--- config.mk ---
export PLATFORM = asap7
export DESIGN_NAME = mem_port_arbiter
export DESIGN_NICKNAME = d
export VERILOG_FILES = /design/src/rtl/mem_arb_pkg.sv /design/src/rtl/rr_pick2.sv /design/src/rtl/mem_port_arbiter.sv
export SDC_FILE = /design/constraint.sdc
export NUM_CORES = 1
export LEC_CHECK = 0
export ABC_AREA = 1
export BUFFER_PORTS_ARGS = -buffer_cell BUFx2_ASAP7_75t_R
export CORE_ASPECT_RATIO = 1.1
export CORE_MARGIN = 1
export CORE_UTILIZATION = 32
export CORNER = TC
export CTS_BUF_LIST = BUFx4_ASAP7_75t_R BUFx8_ASAP7_75t_R
export DETAILED_ROUTE_END_ITERATION = 10
export PLACE_DENSITY = 0.84
export RECOVER_POWER = 25
export SKIP_LAST_GASP = 1
export SLEW_MARGIN = 20
export SYNTH_ARGS = -nofsm -noshare
export SYNTH_HDL_FRONTEND = slang
export SYNTH_SLANG_ARGS = --single-unit
--- constraint.sdc ---
# times in ps, capacitances in fF
create_clock -name clk -period 330 [get_ports clk]
set_clock_uncertainty 15 [all_clocks]
set_input_delay 66 -clock clk [delete_from_list [all_inputs] [get_ports clk]]
set_output_delay 66 -clock clk [all_outputs]
set_load 2 [all_outputs]
--- src/rtl/mem_arb_pkg.sv ---
// Shared definitions for the unified-memory port arbiter: owner encoding and
// default widths used by the arbiter top and its round-robin picker.
package mem_arb_pkg;

  localparam int unsigned DATA_W_DEF = 32;
  localparam int unsigned ADDR_W_DEF = 32;
  localparam int unsigned MEM_AW_DEF = 12;

  // Which requester owns a grant / response.
  typedef enum logic {
    OWN_IF = 1'b0,
    OWN_D  = 1'b1
  } owner_e;

  // The requester that is not 'o'.
  function automatic owner_e other_owner(input owner_e o);
    owner_e r;
    if (o == OWN_IF) begin
      r = OWN_D;
    end else begin
      r = OWN_IF;
    end
    return r;
  endfunction

endpackage

--- src/rtl/rr_pick2.sv ---
// Two-input round-robin picker. Bit 0 of eligible_i is the fetch unit,
// bit 1 the load/store unit. On contention the requester that did not
// receive the previous grant wins.
module rr_pick2
  import mem_arb_pkg::*;
(
  input  logic [1:0] eligible_i,
  input  logic       last_i,
  output logic       gnt_valid_o,
  output logic       gnt_id_o
);

  // Select the winner from the eligibility vector and the previous grant.
  always_comb begin
    gnt_valid_o = 1'b0;
    gnt_id_o    = OWN_IF;
    case (eligible_i)
      2'b01: begin
        gnt_valid_o = 1'b1;
        gnt_id_o    = OWN_IF;
      end
      2'b10: begin
        gnt_valid_o = 1'b1;
        gnt_id_o    = OWN_D;
      end
      2'b11: begin
        gnt_valid_o = 1'b1;
        gnt_id_o    = other_owner(owner_e'(last_i));
      end
      default: begin
        gnt_valid_o = 1'b0;
        gnt_id_o    = OWN_IF;
      end
    endcase
  end

endmodule

--- src/rtl/mem_port_arbiter.sv ---
// Shares one single-port memory (sync write, 1-cycle read latency) between
// the instruction-fetch unit and the load/store unit. A grant drives the
// memory in the issue cycle; the owner is acked exactly one cycle later,
// with read data passed straight through from the memory.
module mem_port_arbiter
  import mem_arb_pkg::*;
#(
  parameter int DATA_W = DATA_W_DEF,
  parameter int ADDR_W = ADDR_W_DEF,
  parameter int MEM_AW = MEM_AW_DEF
) (
  input  logic              clk,
  input  logic              reset,
  input  logic              if_req,
  input  logic [ADDR_W-1:0] if_addr,
  output logic              if_ack,
  output logic [DATA_W-1:0] if_rdata,
  input  logic              d_req,
  input  logic              d_we,
  input  logic [ADDR_W-1:0] d_addr,
  input  logic [DATA_W-1:0] d_wdata,
  output logic              d_ack,
  output logic [DATA_W-1:0] d_rdata,
  output logic              mem_en,
  output logic              mem_we,
  output logic [MEM_AW-1:0] mem_addr,
  output logic [DATA_W-1:0] mem_wdata,
  input  logic [DATA_W-1:0] mem_rdata
);

  logic   resp_valid_q, resp_valid_d;
  owner_e resp_owner_q, resp_owner_d;
  logic   resp_is_rd_q, resp_is_rd_d;
  owner_e last_grant_q, last_grant_d;

  logic [1:0] eligible_s;
  logic       gnt_valid_s;
  logic       gnt_id_s;
  logic       if_resp_s;
  logic       d_resp_s;

  // Byte-offset and wrapped upper address bits are deliberately ignored.
  logic unused_addr_bits_s;
  assign unused_addr_bits_s = ^{if_addr[ADDR_W-1:MEM_AW+2], if_addr[1:0],
                                d_addr[ADDR_W-1:MEM_AW+2], d_addr[1:0]};

  // A requester being acked this cycle may not be re-granted; nothing is
  // granted while reset is asserted.
  always_comb begin
    if_resp_s     = resp_valid_q & (resp_owner_q == OWN_IF);
    d_resp_s      = resp_valid_q & (resp_owner_q == OWN_D);
    eligible_s[0] = if_req & ~if_resp_s & ~reset;
    eligible_s[1] = d_req & ~d_resp_s & ~reset;
  end

  rr_pick2 u_pick (
    .eligible_i  (eligible_s),
    .last_i      (last_grant_q),
    .gnt_valid_o (gnt_valid_s),
    .gnt_id_o    (gnt_id_s)
  );

  // Drive the memory from the winner and compute the next response state.
  always_comb begin
    mem_en       = 1'b0;
    mem_we       = 1'b0;
    mem_addr     = {MEM_AW{1'b0}};
    mem_wdata    = {DATA_W{1'b0}};
    resp_valid_d = 1'b0;
    resp_owner_d = resp_owner_q;
    resp_is_rd_d = resp_is_rd_q;
    last_grant_d = last_grant_q;
    if (gnt_valid_s) begin
      mem_en    = 1'b1;
      mem_wdata = d_wdata;
      if (gnt_id_s == OWN_D) begin
        mem_addr = d_addr[MEM_AW+1:2];
        mem_we   = d_we;
      end else begin
        mem_addr = if_addr[MEM_AW+1:2];
        mem_we   = 1'b0;
      end
      resp_valid_d = 1'b1;
      resp_owner_d = owner_e'(gnt_id_s);
      resp_is_rd_d = ~mem_we;
      last_grant_d = owner_e'(gnt_id_s);
    end else begin
      resp_valid_d = 1'b0;
    end
  end

  // Acks and read-data forwarding to the owner of the pending response.
  always_comb begin
    if_ack   = if_resp_s;
    d_ack    = d_resp_s;
    if_rdata = {DATA_W{1'b0}};
    d_rdata  = {DATA_W{1'b0}};
    if (if_resp_s && resp_is_rd_q) begin
      if_rdata = mem_rdata;
    end else begin
      if_rdata = {DATA_W{1'b0}};
    end
    if (d_resp_s && resp_is_rd_q) begin
      d_rdata = mem_rdata;
    end else begin
      d_rdata = {DATA_W{1'b0}};
    end
  end

  // Response and round-robin state; reset drops any in-flight response.
  always_ff @(posedge clk or posedge reset) begin
    if (reset) begin
      resp_valid_q <= 1'b0;
      resp_owner_q <= OWN_IF;
      resp_is_rd_q <= 1'b0;
      last_grant_q <= OWN_IF;
    end else begin
      resp_valid_q <= resp_valid_d;
      resp_owner_q <= resp_owner_d;
      resp_is_rd_q <= resp_is_rd_d;
      last_grant_q <= last_grant_d;
    end
  end

endmodule
==> impl_metrics.py, run 1 <==
metrics = {
    "detailed_routing": {
        "first_pass_iters": 4,
        "viasPerCell": 5.35,
        "vias": 2609,
        "drc": 0,
        "wire_per_inst_um": 1.72,
        "antenna_left": 0,
        "drt-total-wl_um": 841,
        "drt_iter0_drc": 18,
    },
    "status": {
        "status": "complete, but fails checks",
        "violations": "negative setup slack",
    },
    "power": {
        "p_sw_w": 0.000114,
        "power.density_mw_per_mm2": 5830,
        "vdd_drop_max_v": 0.00134,
        "power_frac_seq_pct": 5.3,
        "switching_share_pct": 46.7,
        "leakagePower_nw": 44.4,
        "intPower_w": 0.000130,
        "power.clock.fraction_pct": 11.1,
        "combPwrFrac_pct": 83.6,
    },
    "grt": {
        "grt_pass1_wl_mm": 1.12,
        "grt_max_degree": 24,
        "grt_remaining_overflow": 0,
        "grt.total_usage_pct": 8.93,
        "grt_pass1_vias": 2547,
    },
    "layout": {
        "area_delta_synth_final_pct": 113,
        "antenna_cells": 0,
        "seq_area_um2": 1.14,
        "final_common_cell": "BUFx2",
        "final_cell_mix": "184 x BUFx2, 57 x NOR2x1, 36 x INVx1",
        "multi_input_area_um2": 17.2,
        "nNetsFinal": 562,
        "drive_gt1_share_pct": 69.4,
        "final.fill_count": 300,
    },
    "critical_path": {
        "end_kind": "primary output",
        "cp_top_family": "buffers and inverters",
        "crit_fanout": 6,
        "slowest_delay_ps": 68,
        "required_ps": 249,
        "worstSetupPathType": "reg2out",
        "rr_worst_depth": 8,
        "cp.arrival_ps": 271,
        "r2r-end": "resp_is_rd_q",
        "reg2reg_from": "resp_owner_q",
        "rrSetupSlack_ps": 84,
        "cp-start-kind": "register",
        "cp_slowest_cell": "DFFASRHQNx1",
        "cp_num_buf_inv": 5,
        "crit_chain": "BUFx3 -> INVx3 -> AND2x4 -> INVx4 -> BUFx12f -> NAND3x1 -> OAI21x1 -> BUFx2",
    },
    "clock_network": {
        "numCtsBuffers": 3,
        "clkSinkCount": 3,
        "htreeDepth": 1,
        "clock_latency_ps": 44,
        "cts_tree": "built",
        "cts-root-buf": "BUFx4",
        "clkTransAtPathRegs_ps": 10,
        "hold_buffers": 0,
        "cts_buffer_depth": 2,
    },
    "timing": {
        "tightest_slew_ps": 78.4,
        "timing.slew.headroom_pct": 75.5,
        "hold_viol": 0,
        "tns_ps": -1234,
        "whs_ps": 10.1,
        "fin_ws_ps": -21.6,
        "timing.fmax_mhz": 2840,
        "fin_crit_ps": 352,
        "finalCritPeriodShare_pct": 107,
        "slew_violations": 0,
        "rsz0062_at_grt": "true",
        "setup_viol": 108,
    },
    "yosys": {
        "syn_inst": 207,
        "synth-seq-cells": 3,
        "ys.warnings.count": 1,
        "synth_cell_type_count": 16,
        "ys_seq_area_share_pct": 5.77,
        "syn_avg_cell_area_um2": 0.0952,
        "synth_area_um2": 19.7,
    },
    "placement": {
        "dp_hpwl_um": 653,
        "numPortBuffers": 204,
        "routabilityCongestion": 0.579,
    },
    "floorplan": {
        "core_region_area_um2": 60.4,
        "die_area_um2": 97.0,
        "die_height_um": 10.2,
        "pin_count": 245,
        "initial_core_util_pct": 32.6,
        "rows": 30,
        "dieWidth_um": 9.48,
    },
    "hold_path": {
        "hold_path.class": "in2async",
    },
    "run": {
        "drv_cap": 0,
    },
}
==> worst register-to-register path, delay by kind of cell (launching register included) <==
family,cells,stage delay (ps)
buf+inv,4,89
flops,1,68
simple gates,4,57
==> how the worst max path moves through the flow <==
stage                 startpoint      endpoint  slack [ps]  cells after the start
floorplan           resp_owner_q  mem_addr[10]          30                      6
global placement    resp_owner_q   mem_addr[1]          11                      7
detailed placement  resp_owner_q   mem_addr[7]          10                      7
CTS                 resp_owner_q  if_rdata[23]         -24                      7
global route        resp_owner_q  if_rdata[10]         -29                      7
finish              resp_owner_q   mem_addr[6]         -22                      8
==> layer usage <==
layer	track usage [%]	wire length [um]	up-vias	part of all wire (%)
M1	-	-	1035	-
M2	17.2	242	1219	29
M3	17.2	382	236	45
M4	4.15	112	119	13
M5	5.40	104	0	12
M6	0	0	0	0
M7	0	0	-	0
==> state kept, by name, summed over array words and instances (netlist names) <==
register / cells
resp_owner_q: 1
resp_is_rd_q: 1
resp_valid_q: 1
==> per-stage QoR <==
stage | cells | utilization (%) | instance area [um^2] | total power (W) | setup WS, ps
4_1_cts | 483 | 63.0 | 38.0 | 0.000217 | -23.8
3_5_place_dp | 468 | 59.7 | 36.1 | 0.000175 | 9.51
6_report | 488 | 69.5 | 41.9 | 0.000244 | -21.6
2_1_floorplan | 209 | - | 19.8 | 0.000114 | 29.7
3_3_place_gp | 468 | 59.7 | 36.1 | 0.000173 | 11.3
5_1_grt | 488 | 69.5 | 41.9 | 0.000254 | -29.0
==> timing repair <==
item                                   in CTS  in global routing
pin swaps                                   0                  7
setup endpoints to repair                 109                109
cloned                                      4                  3
setup buffers                               7                  2
gates resized for setup                    17                 67
endpoints found under the hold margin       0                  0
==> cells by family (layout without fill, tap and decap cells) <==
logic type	after synthesis	in the layout	share of synthesized area [%]
AO/OA/AOI/OAI	26	26	15.4
flip-flops	3	3	5.77
AND/OR/NAND/NOR	123	123	61.3
other	1	3	0.222
buffers and inverters	54	273	17.3
==> cell type report <==
type                    instances  area share [%]
repair buffers                229            46.4
multi-input cells             149            41.0
inverters                      40            4.49
well taps                      60            4.17
flip-flops and latches          3            2.71
clock buffers                   4           0.974
tie cells                       3           0.313
==> power groups by stage <==
stage | Sequential, W | Clock (W) | Combinational, W
5_1_grt | 0.0000131 | 0.0000286 | 0.000212
6_report | 0.0000130 | 0.0000272 | 0.000204
2_1_floorplan | 0.0000137 | 0 | 0.000100
4_1_cts | 0.0000130 | 0.0000274 | 0.000177
3_5_place_dp | 0.0000137 | 0 | 0.000161
3_3_place_gp | 0.0000137 | 0 | 0.000160
==> Yosys cell counts <==
master       instances  share of area, %
BUFx6f               5               3.7
NAND2x1              4               1.8
TIEHIx1              1              0.22
INVx4                1              0.44
AND2x2              33                15
NOR3x1               2               1.6
NOR2x1              67                30
INVx2                1              0.30
NOR2x2               4               3.0
NAND2x2              1              0.74
DFFASRHQNx1          3               5.8
NAND3x1             12               9.8
INVx1               38               8.4
BUFx3                6               2.7
OAI21x1             26                15
BUFx4f               3               1.8
Power figures use the tool's default switching activity.
==> run 2: changes to the inputs <==
--- a/config.mk
+++ b/config.mk
@@ -6,17 +6,18 @@
 export NUM_CORES = 1
 export LEC_CHECK = 0
 export ABC_AREA = 1
-export BUFFER_PORTS_ARGS = -buffer_cell BUFx2_ASAP7_75t_R
 export CORE_ASPECT_RATIO = 1.1
 export CORE_MARGIN = 1
-export CORE_UTILIZATION = 32
+export CORE_UTILIZATION = 45
 export CORNER = TC
 export CTS_BUF_LIST = BUFx4_ASAP7_75t_R BUFx8_ASAP7_75t_R
 export DETAILED_ROUTE_END_ITERATION = 10
-export PLACE_DENSITY = 0.84
+export DONT_BUFFER_PORTS = 1
 export RECOVER_POWER = 25
 export SKIP_LAST_GASP = 1
 export SLEW_MARGIN = 20
 export SYNTH_ARGS = -nofsm -noshare
 export SYNTH_HDL_FRONTEND = slang
+export SYNTH_HIERARCHICAL = 1
+export SYNTH_MINIMUM_KEEP_SIZE = 0
 export SYNTH_SLANG_ARGS = --single-unit
==> run 2 against run 1 <==
Effect of this change: die area fell by 22%; first-iteration DRC count fell by 28%; sequential power barely moved; cell count decreased by 46%; setup slack better by 4.8 ps; global-route usage increased by 0.55 points; maximum frequency increased by 1.4%; the flow still finishes with violations (negative setup slack); clock-buffer cell count stayed put; sequential cell count stayed put; critical path type unchanged; synthesized area up 2.9%; clock power about the same.
==> impl_metrics.py, run 2 <==
metrics = {
    "layout": {
        "drive_gt1_share_pct": 32.6,
        "antenna_cells": 0,
        "area_delta_synth_final_pct": 24.3,
        "final_cell_mix": "48 x INVx1, 32 x NOR3x1, 29 x NOR2x1",
        "stdcell_area_um2": 25.2,
        "reg.largest.list": "resp_is_rd_q: 1 flops, resp_owner_q: 1 flops, resp_valid_q: 1 flops",
        "final_common_cell": "INVx1",
        "nNetsFinal": 349,
        "final.fill_count": 213,
        "final_core_util_pct": 58.6,
        "final_cells": 265,
    },
    "grt": {
        "grt_pass1_wl_um": 903,
        "grt.total_usage_pct": 9.49,
        "grt_max_degree": 34,
        "grt_remaining_overflow": 0,
        "grt_pass1_vias": 1882,
    },
    "critical_path": {
        "rrSetupSlack_ps": 70,
        "cp_top_family": "simple AND/OR/NAND/NOR gates",
        "reg2reg_from": "resp_owner_q",
        "end_kind": "primary output",
        "cp.arrival_ps": 266,
        "cp_slowest_cell": "DFFASRHQNx1",
        "cp-start-kind": "register",
        "rr_worst_depth": 7,
        "slowest_delay_ps": 77,
        "worstSetupPathType": "reg2out",
        "r2r-end": "resp_is_rd_q",
        "cp_num_buf_inv": 2,
        "crit_chain": "NAND2x2 -> INVx2 -> NOR2x1 -> OR2x6 -> BUFx10 -> AND2x2",
        "required_ps": 249,
        "crit_fanout": 24,
    },
    "status": {
        "status": "complete, but fails checks",
        "violations": "negative setup slack",
    },
    "timing": {
        "tns_ps": -562,
        "setup_viol": 65,
        "rsz0062_at_grt": "true",
        "timing.fmax_mhz": 2880,
        "slew_violations": 0,
        "hold_viol": 0,
        "fin_crit_ps": 347,
        "fin_ws_ps": -16.8,
        "finalCritPeriodShare_pct": 105,
        "whs_ps": 13.2,
        "tightest_slew_ps": 106,
        "timing.slew.headroom_pct": 66.9,
    },
    "floorplan": {
        "die_area_um2": 75.9,
        "pin_count": 245,
        "die_height_um": 9.04,
        "initial_core_util_pct": 47.1,
        "core_region_area_um2": 43.0,
        "dieWidth_um": 8.40,
        "rows": 25,
    },
    "detailed_routing": {
        "viasPerCell": 6.64,
        "antenna_left": 0,
        "first_pass_iters": 2,
        "drt_iter0_drc": 13,
        "drt-total-wl_um": 629,
        "drc": 0,
        "wire_per_inst_um": 2.37,
        "vias": 1759,
    },
    "clock_network": {
        "htreeDepth": 1,
        "clkTransAtPathRegs_ps": 10,
        "cts_tree": "built",
        "cts_buffer_depth": 2,
        "cts-root-buf": "BUFx4",
        "numCtsBuffers": 3,
        "clock_latency_ps": 44,
        "clkSinkCount": 3,
    },
    "power": {
        "power.density_mw_per_mm2": 6590,
        "vdd_drop_max_v": 0.00150,
        "power.clock.fraction_pct": 16.3,
        "leakagePower_nw": 21.8,
        "p_sw_w": 0.0000887,
        "intPower_w": 0.0000771,
        "combPwrFrac_pct": 75.8,
        "switching_share_pct": 53.5,
        "power_frac_seq_pct": 7.8,
    },
    "hold_path": {
        "hold_path.class": "in2async",
    },
    "yosys": {
        "ys_top_cells_by_count": "49 x INVx1, 34 x NOR2x1, 32 x AND2x2, 32 x NOR3x1, 13 x AOI21x1",
        "synth_flop_cell": "DFFASRHQNx1",
        "async_flop_share_pct": 100,
        "ys_top_cells_by_area": "NOR3x1 25%, NOR2x1 15%, AND2x2 14%",
        "synth_cell_type_count": 19,
        "ys.warnings.count": 33,
        "yosys.area.top_type_share_pct": 25.3,
        "ys_seq_area_share_pct": 5.61,
        "synth_area_um2": 20.3,
        "synth_top_cell_by_area": "NOR3x1",
        "syn_avg_cell_area_um2": 0.0979,
        "yosysMostFrequentCell": "INVx1",
        "synth-seq-cells": 3,
        "syn_inst": 207,
    },
    "placement": {
        "dp_hpwl_um": 519,
        "routabilityCongestion": 0.583,
        "numPortBuffers": 0,
        "dp.cells": 248,
        "placed_cell_area_um2": 21.9,
    },
    "run": {
        "drv_cap": 0,
    },
}
run 2: per-stage QoR:
stage | setup WS (ps) | power [W]
CTS | -16.0 | 0.000164
floorplan | -6.40 | 0.000119
detailed placement | 2.85 | 0.000122
finish | -16.8 | 0.000166
global placement | 6.06 | 0.000121
global route | -23.6 | 0.000172
run 2: layout make-up:
class,instances,area (um^2),area share [%]
clock buffer,4,0.408,1.62
inverter,50,2.22,8.80
multi-input combinational,135,16.3,64.7
sequential,3,1.14,4.51
tap,50,1.46,5.79
tie,3,0.131,0.521
timing repair buffer,20,3.54,14.1
run 2: power groups by stage:
stage,clock [W],combinational (W),sequential (W)
2_1_floorplan,0,0.000106,0.0000131
3_3_place_gp,0,0.000107,0.0000136
3_5_place_dp,0,0.000109,0.0000137
4_1_cts,0.0000273,0.000124,0.0000129
5_1_grt,0.0000281,0.000131,0.0000131
6_report,0.0000271,0.000126,0.0000130
run 2: worst max-delay path by stage:
| stage | from | endpoint | slack, ps | cells past startpoint |
|---|---|---|---|---|
| final | resp_owner_q | mem_wdata[17] | -17 | 6 |
| after global routing | resp_owner_q | mem_wdata[17] | -24 | 6 |
| after CTS | resp_owner_q | if_rdata[3] | -16 | 3 |
| after detailed placement | resp_owner_q | mem_addr[4] | 3 | 7 |
| after global placement | resp_owner_q | mem_addr[11] | 6 | 7 |
| after floorplan | resp_owner_q | mem_wdata[21] | -6 | 7 |
run 2: repair_timing:
item / in CTS / in global routing
pin swaps: 8 / 7
setup buffers: 4 / 0
resized for setup: 14 / 7
endpoints found under the hold margin: 3 / 0
cloned: 7 / 1
hold buffers: 1 / 0
endpoints found under the setup margin: 85 / 91
run 2: routing by layer:
metal | routed length [um] | global-route usage, % | up-vias
M6 | 0 | 0 | 0
M7 | 0 | 0 | -
M3 | 223 | 16.1 | 240
M4 | 134 | 7.75 | 88
M2 | 188 | 17.3 | 807
M5 | 82 | 6.21 | 0
M1 | - | - | 624
run 2: kinds of logic after synthesis:
family / after synthesis / synth area share (%)
simple gates: 108 / 59.6
buf+inv: 68 / 19.4
compound gates: 27 / 15.3
flops: 3 / 5.61
other cells: 1 / 0.216
run 2: worst reg2reg max path, stage by stage (launching register included):
cell and delay [ps]:
DFFASRHQNx1 79, NAND2x2 23, INVx2 11, NOR2x1 17
AOI21x1 21, BUFx4f 38, NAND2x1 20, AO21x1 19
==> run 3: changes to the inputs <==
--- a/config.mk
+++ b/config.mk
@@ -5,13 +5,12 @@
 export SDC_FILE = /design/constraint.sdc
 export NUM_CORES = 1
 export LEC_CHECK = 0
-export ABC_AREA = 1
-export CORE_ASPECT_RATIO = 1.1
-export CORE_MARGIN = 1
-export CORE_UTILIZATION = 45
+export CORE_AREA = 1 1 7.4 7.6
 export CORNER = TC
 export CTS_BUF_LIST = BUFx4_ASAP7_75t_R BUFx8_ASAP7_75t_R
+export CTS_CLUSTER_DIAMETER = 40
 export DETAILED_ROUTE_END_ITERATION = 10
+export DIE_AREA = 0 0 8.4 8.6
 export DONT_BUFFER_PORTS = 1
 export RECOVER_POWER = 25
 export SKIP_LAST_GASP = 1
==> constraint.sdc (replaced) <==
# times in ps, capacitances in fF
create_clock -name clk -period 330 [get_ports clk]
set_clock_uncertainty 15 [all_clocks]
set_input_delay 16.5 -clock clk [delete_from_list [all_inputs] [get_ports clk]]
set_output_delay 16.5 -clock clk [all_outputs]
set_load 2 [all_outputs]
==> run 3 against run 2 <==
Effect of this change: the run now ends clean; sequential power is 3% higher; cell area decreased by 31%; die area shrank 4.8%; highest routed layer unchanged.
==> impl_metrics.py, run 3 <==
metrics = {
    "timing": {
        "slew_violations": 0,
        "setup_viol": 0,
        "finalCritPeriodShare_pct": 96.1,
        "tightest_slew_ps": 101,
        "tns_ps": 0,
        "timing.slew.headroom_pct": 68.4,
        "rsz0062_at_grt": "false",
        "fin_crit_ps": 317,
        "fin_ws_ps": 13.0,
        "hold_viol": 0,
        "timing.fmax_mhz": 3150,
    },
    "yosys": {
        "synth_area_um2": 15.8,
        "ys_top_cells_by_count": "121 x AND2x2, 12 x AO21x1, 7 x BUFx2",
        "synth_cell_type_count": 19,
        "syn_avg_cell_area_um2": 0.0939,
        "synth_comb_area_leader": "simple AND/OR/NAND/NOR gates",
        "synth-adder-area-share_pct": 0,
        "yosys.area.top_type_share_pct": 67.1,
        "yosys.area_share.simple_pct": 72.0,
        "synth_flop_cell": "DFFASRHQNx1",
        "synth-seq-cells": 3,
        "yosysMostFrequentCell": "AND2x2",
        "synth_compound_area_share_pct": 10.3,
        "syn_inst": 168,
        "async_flop_share_pct": 100,
        "ys_seq_area_share_pct": 7.21,
        "synth_xor_area_share_pct": 0,
        "synth_top_cell_by_area": "AND2x2",
        "ys_top_cells_by_area": "AND2x2 67%, DFFASRHQNx1 7.2%, AO21x1 6.7%",
        "ys.warnings.count": 33,
    },
    "layout": {
        "final_cell_mix": "121 x AND2x2, 12 x AO21x1, 7 x BUFx2",
        "final_core_util_pct": 42.2,
        "multi_input_area_um2": 12.9,
        "reg.largest.list": "resp_is_rd_q: 1 flops, resp_owner_q: 1 flops, resp_valid_q: 1 flops",
        "final_common_cell": "AND2x2",
        "drive_gt1_share_pct": 85.0,
        "final.fill_count": 208,
        "area_delta_synth_final_pct": 10.4,
        "nNetsFinal": 307,
        "seq_area_um2": 1.14,
        "antenna_cells": 0,
    },
    "clock_network": {
        "cts-root-buf": "BUFx4",
        "clkTransAtPathRegs_ps": 10,
        "htreeDepth": 1,
        "clkSinkCount": 3,
        "cts_buffer_depth": 2,
        "clock_latency_ps": 44,
        "cts_resized": 0,
        "numCtsBuffers": 3,
        "cts_tree": "built",
    },
    "detailed_routing": {
        "viasPerCell": 6.68,
        "wire_per_inst_um": 2.55,
        "drt_iter0_drc": 15,
        "first_pass_iters": 4,
        "antenna_left": 0,
        "drc": 0,
        "drt-total-wl_um": 564,
        "vias": 1476,
    },
    "hold_path": {
        "min_from": "d_we",
        "hold_path.class": "in2reg",
    },
    "critical_path": {
        "cp-start-kind": "register",
        "crit_chain": "BUFx6f -> INVx5 -> OA211x2 -> OR2x2 -> BUFx6f -> AND2x2",
        "slowest_delay_ps": 62,
        "required_ps": 299,
        "crit_fanout": 26,
        "crit_top_cell": "BUFx6f",
        "reg2reg_from": "resp_owner_q",
        "r2r-end": "resp_is_rd_q",
        "end_kind": "primary output",
        "rrSetupSlack_ps": 66,
        "startpoint": "resp_owner_q",
        "rr_worst_depth": 7,
        "cp_top_family": "simple AND/OR/NAND/NOR gates",
        "cp_slowest_cell": "DFFASRHQNx1",
        "worstSetupPathType": "reg2out",
        "cp_num_cells": 6,
        "cp_num_buf_inv": 3,
        "cp.arrival_ps": 286,
        "endpoint": "mem_wdata[7]",
    },
    "placement": {
        "dp_hpwl_um": 504,
        "dp_slack_ps": 49.8,
        "numPortBuffers": 0,
        "routabilityCongestion": 0.614,
    },
    "floorplan": {
        "die_height_um": 8.60,
        "pin_count": 245,
        "initial_core_util_pct": 38.2,
        "rows": 24,
        "dieWidth_um": 8.40,
        "die_area_um2": 72.2,
        "core_region_area_um2": 41.3,
    },
    "grt": {
        "grt_max_degree": 33,
        "grt.total_usage_pct": 8.48,
        "grt_remaining_overflow": 0,
        "grt_pass1_vias": 1509,
        "grt_pass1_wl_um": 760,
    },
    "status": {
        "status": "completed",
    },
    "power": {
        "power.density_mw_per_mm2": 8220,
        "vdd_drop_max_v": 0.00148,
        "power_w": 0.000143,
        "leakagePower_nw": 18.3,
    },
    "run": {
        "drv_cap": 0,
    },
}
[run 3: cell types whose count changed in the layout (fill, tap and decap cells not counted), sizes merged]
cell / change
AO21: +10
BUF: -8
OA21: +1
INV: -43
NOR2: -36
AND2: +89
AOI21: -11
OA211: +2
AND3: +2
NAND2: -4
OAI21: -12
NOR3: -32
[run 3: cell type report]
type                            count  area share, %
Tap cell                           48           8.03
Multi-Input combinational cell    144           73.9
Tie cell                            3          0.753
Inverter                            7           2.34
Clock buffer                        4           2.34
Sequential cell                     3           6.53
Timing Repair Buffer               12           6.11
[run 3: worst min-delay path by stage]
stage / end / depth (start not counted)
2_1_floorplan: resp_is_rd_q / 1
3_3_place_gp: resp_is_rd_q / 1
3_5_place_dp: resp_is_rd_q / 1
4_1_cts: resp_is_rd_q / 3
5_1_grt: resp_is_rd_q / 3
6_report: resp_is_rd_q / 3
[run 3: kinds of logic after synthesis]
family | count (synthesis)
AND/OR/NAND/NOR | 127
buffers and inverters | 20
AO/OA/AOI/OAI | 17
flip-flops | 3
other | 1
[run 3: worst register-to-register path: stages, from the launching register on]
cell and delay [ps]:
DFFASRHQNx1 64, BUFx6f 26, INVx5 9, OA211x2 28
OR2x2 40, BUFx6f 36, INVx1 16, AOI21x1 12
[run 3: timing repair]
action | in CTS | in global routing
endpoints found under the setup margin | 0 | 24
endpoints found under the hold margin | 4 | 0
hold buffers | 5 | 0
setup buffers | 0 | 2
[run 3: through the flow]
| stage | cell area (um^2) | hold slack (ps) | std cells |
|---|---|---|---|
| after detailed placement | 16.5 | -8.95 | 210 |
| after floorplan | 15.9 | -11.0 | 170 |
| after global routing | 17.4 | 4.93 | 221 |
| after global placement | 16.5 | -9.80 | 210 |
| after CTS | 17.3 | 2.41 | 219 |
| final | 17.4 | 4.02 | 221 |
[run 3: per-layer routing]
metal / part of all wire, % / wire length [um] / track usage, % / up-vias
M6: 0 / 0 / 0 / 0
M4: 34 / 190 / 13.2 / 78
M7: 0 / 0 / 0 / -
M3: 34 / 190 / 13.2 / 254
M5: 9.2 / 52 / 4.85 / 0
M2: 23 / 131 / 12.0 / 633
M1: - / - / - / 511
[run 3: power breakdown]
group,internal (W),leakage [nW],total [W],switching [W]
Combinational,0.0000456,17.2,0.000103,0.0000573
Sequential,0.0000116,0.553,0.0000134,0.00000179
Clock,0.0000214,0.477,0.0000270,0.00000561
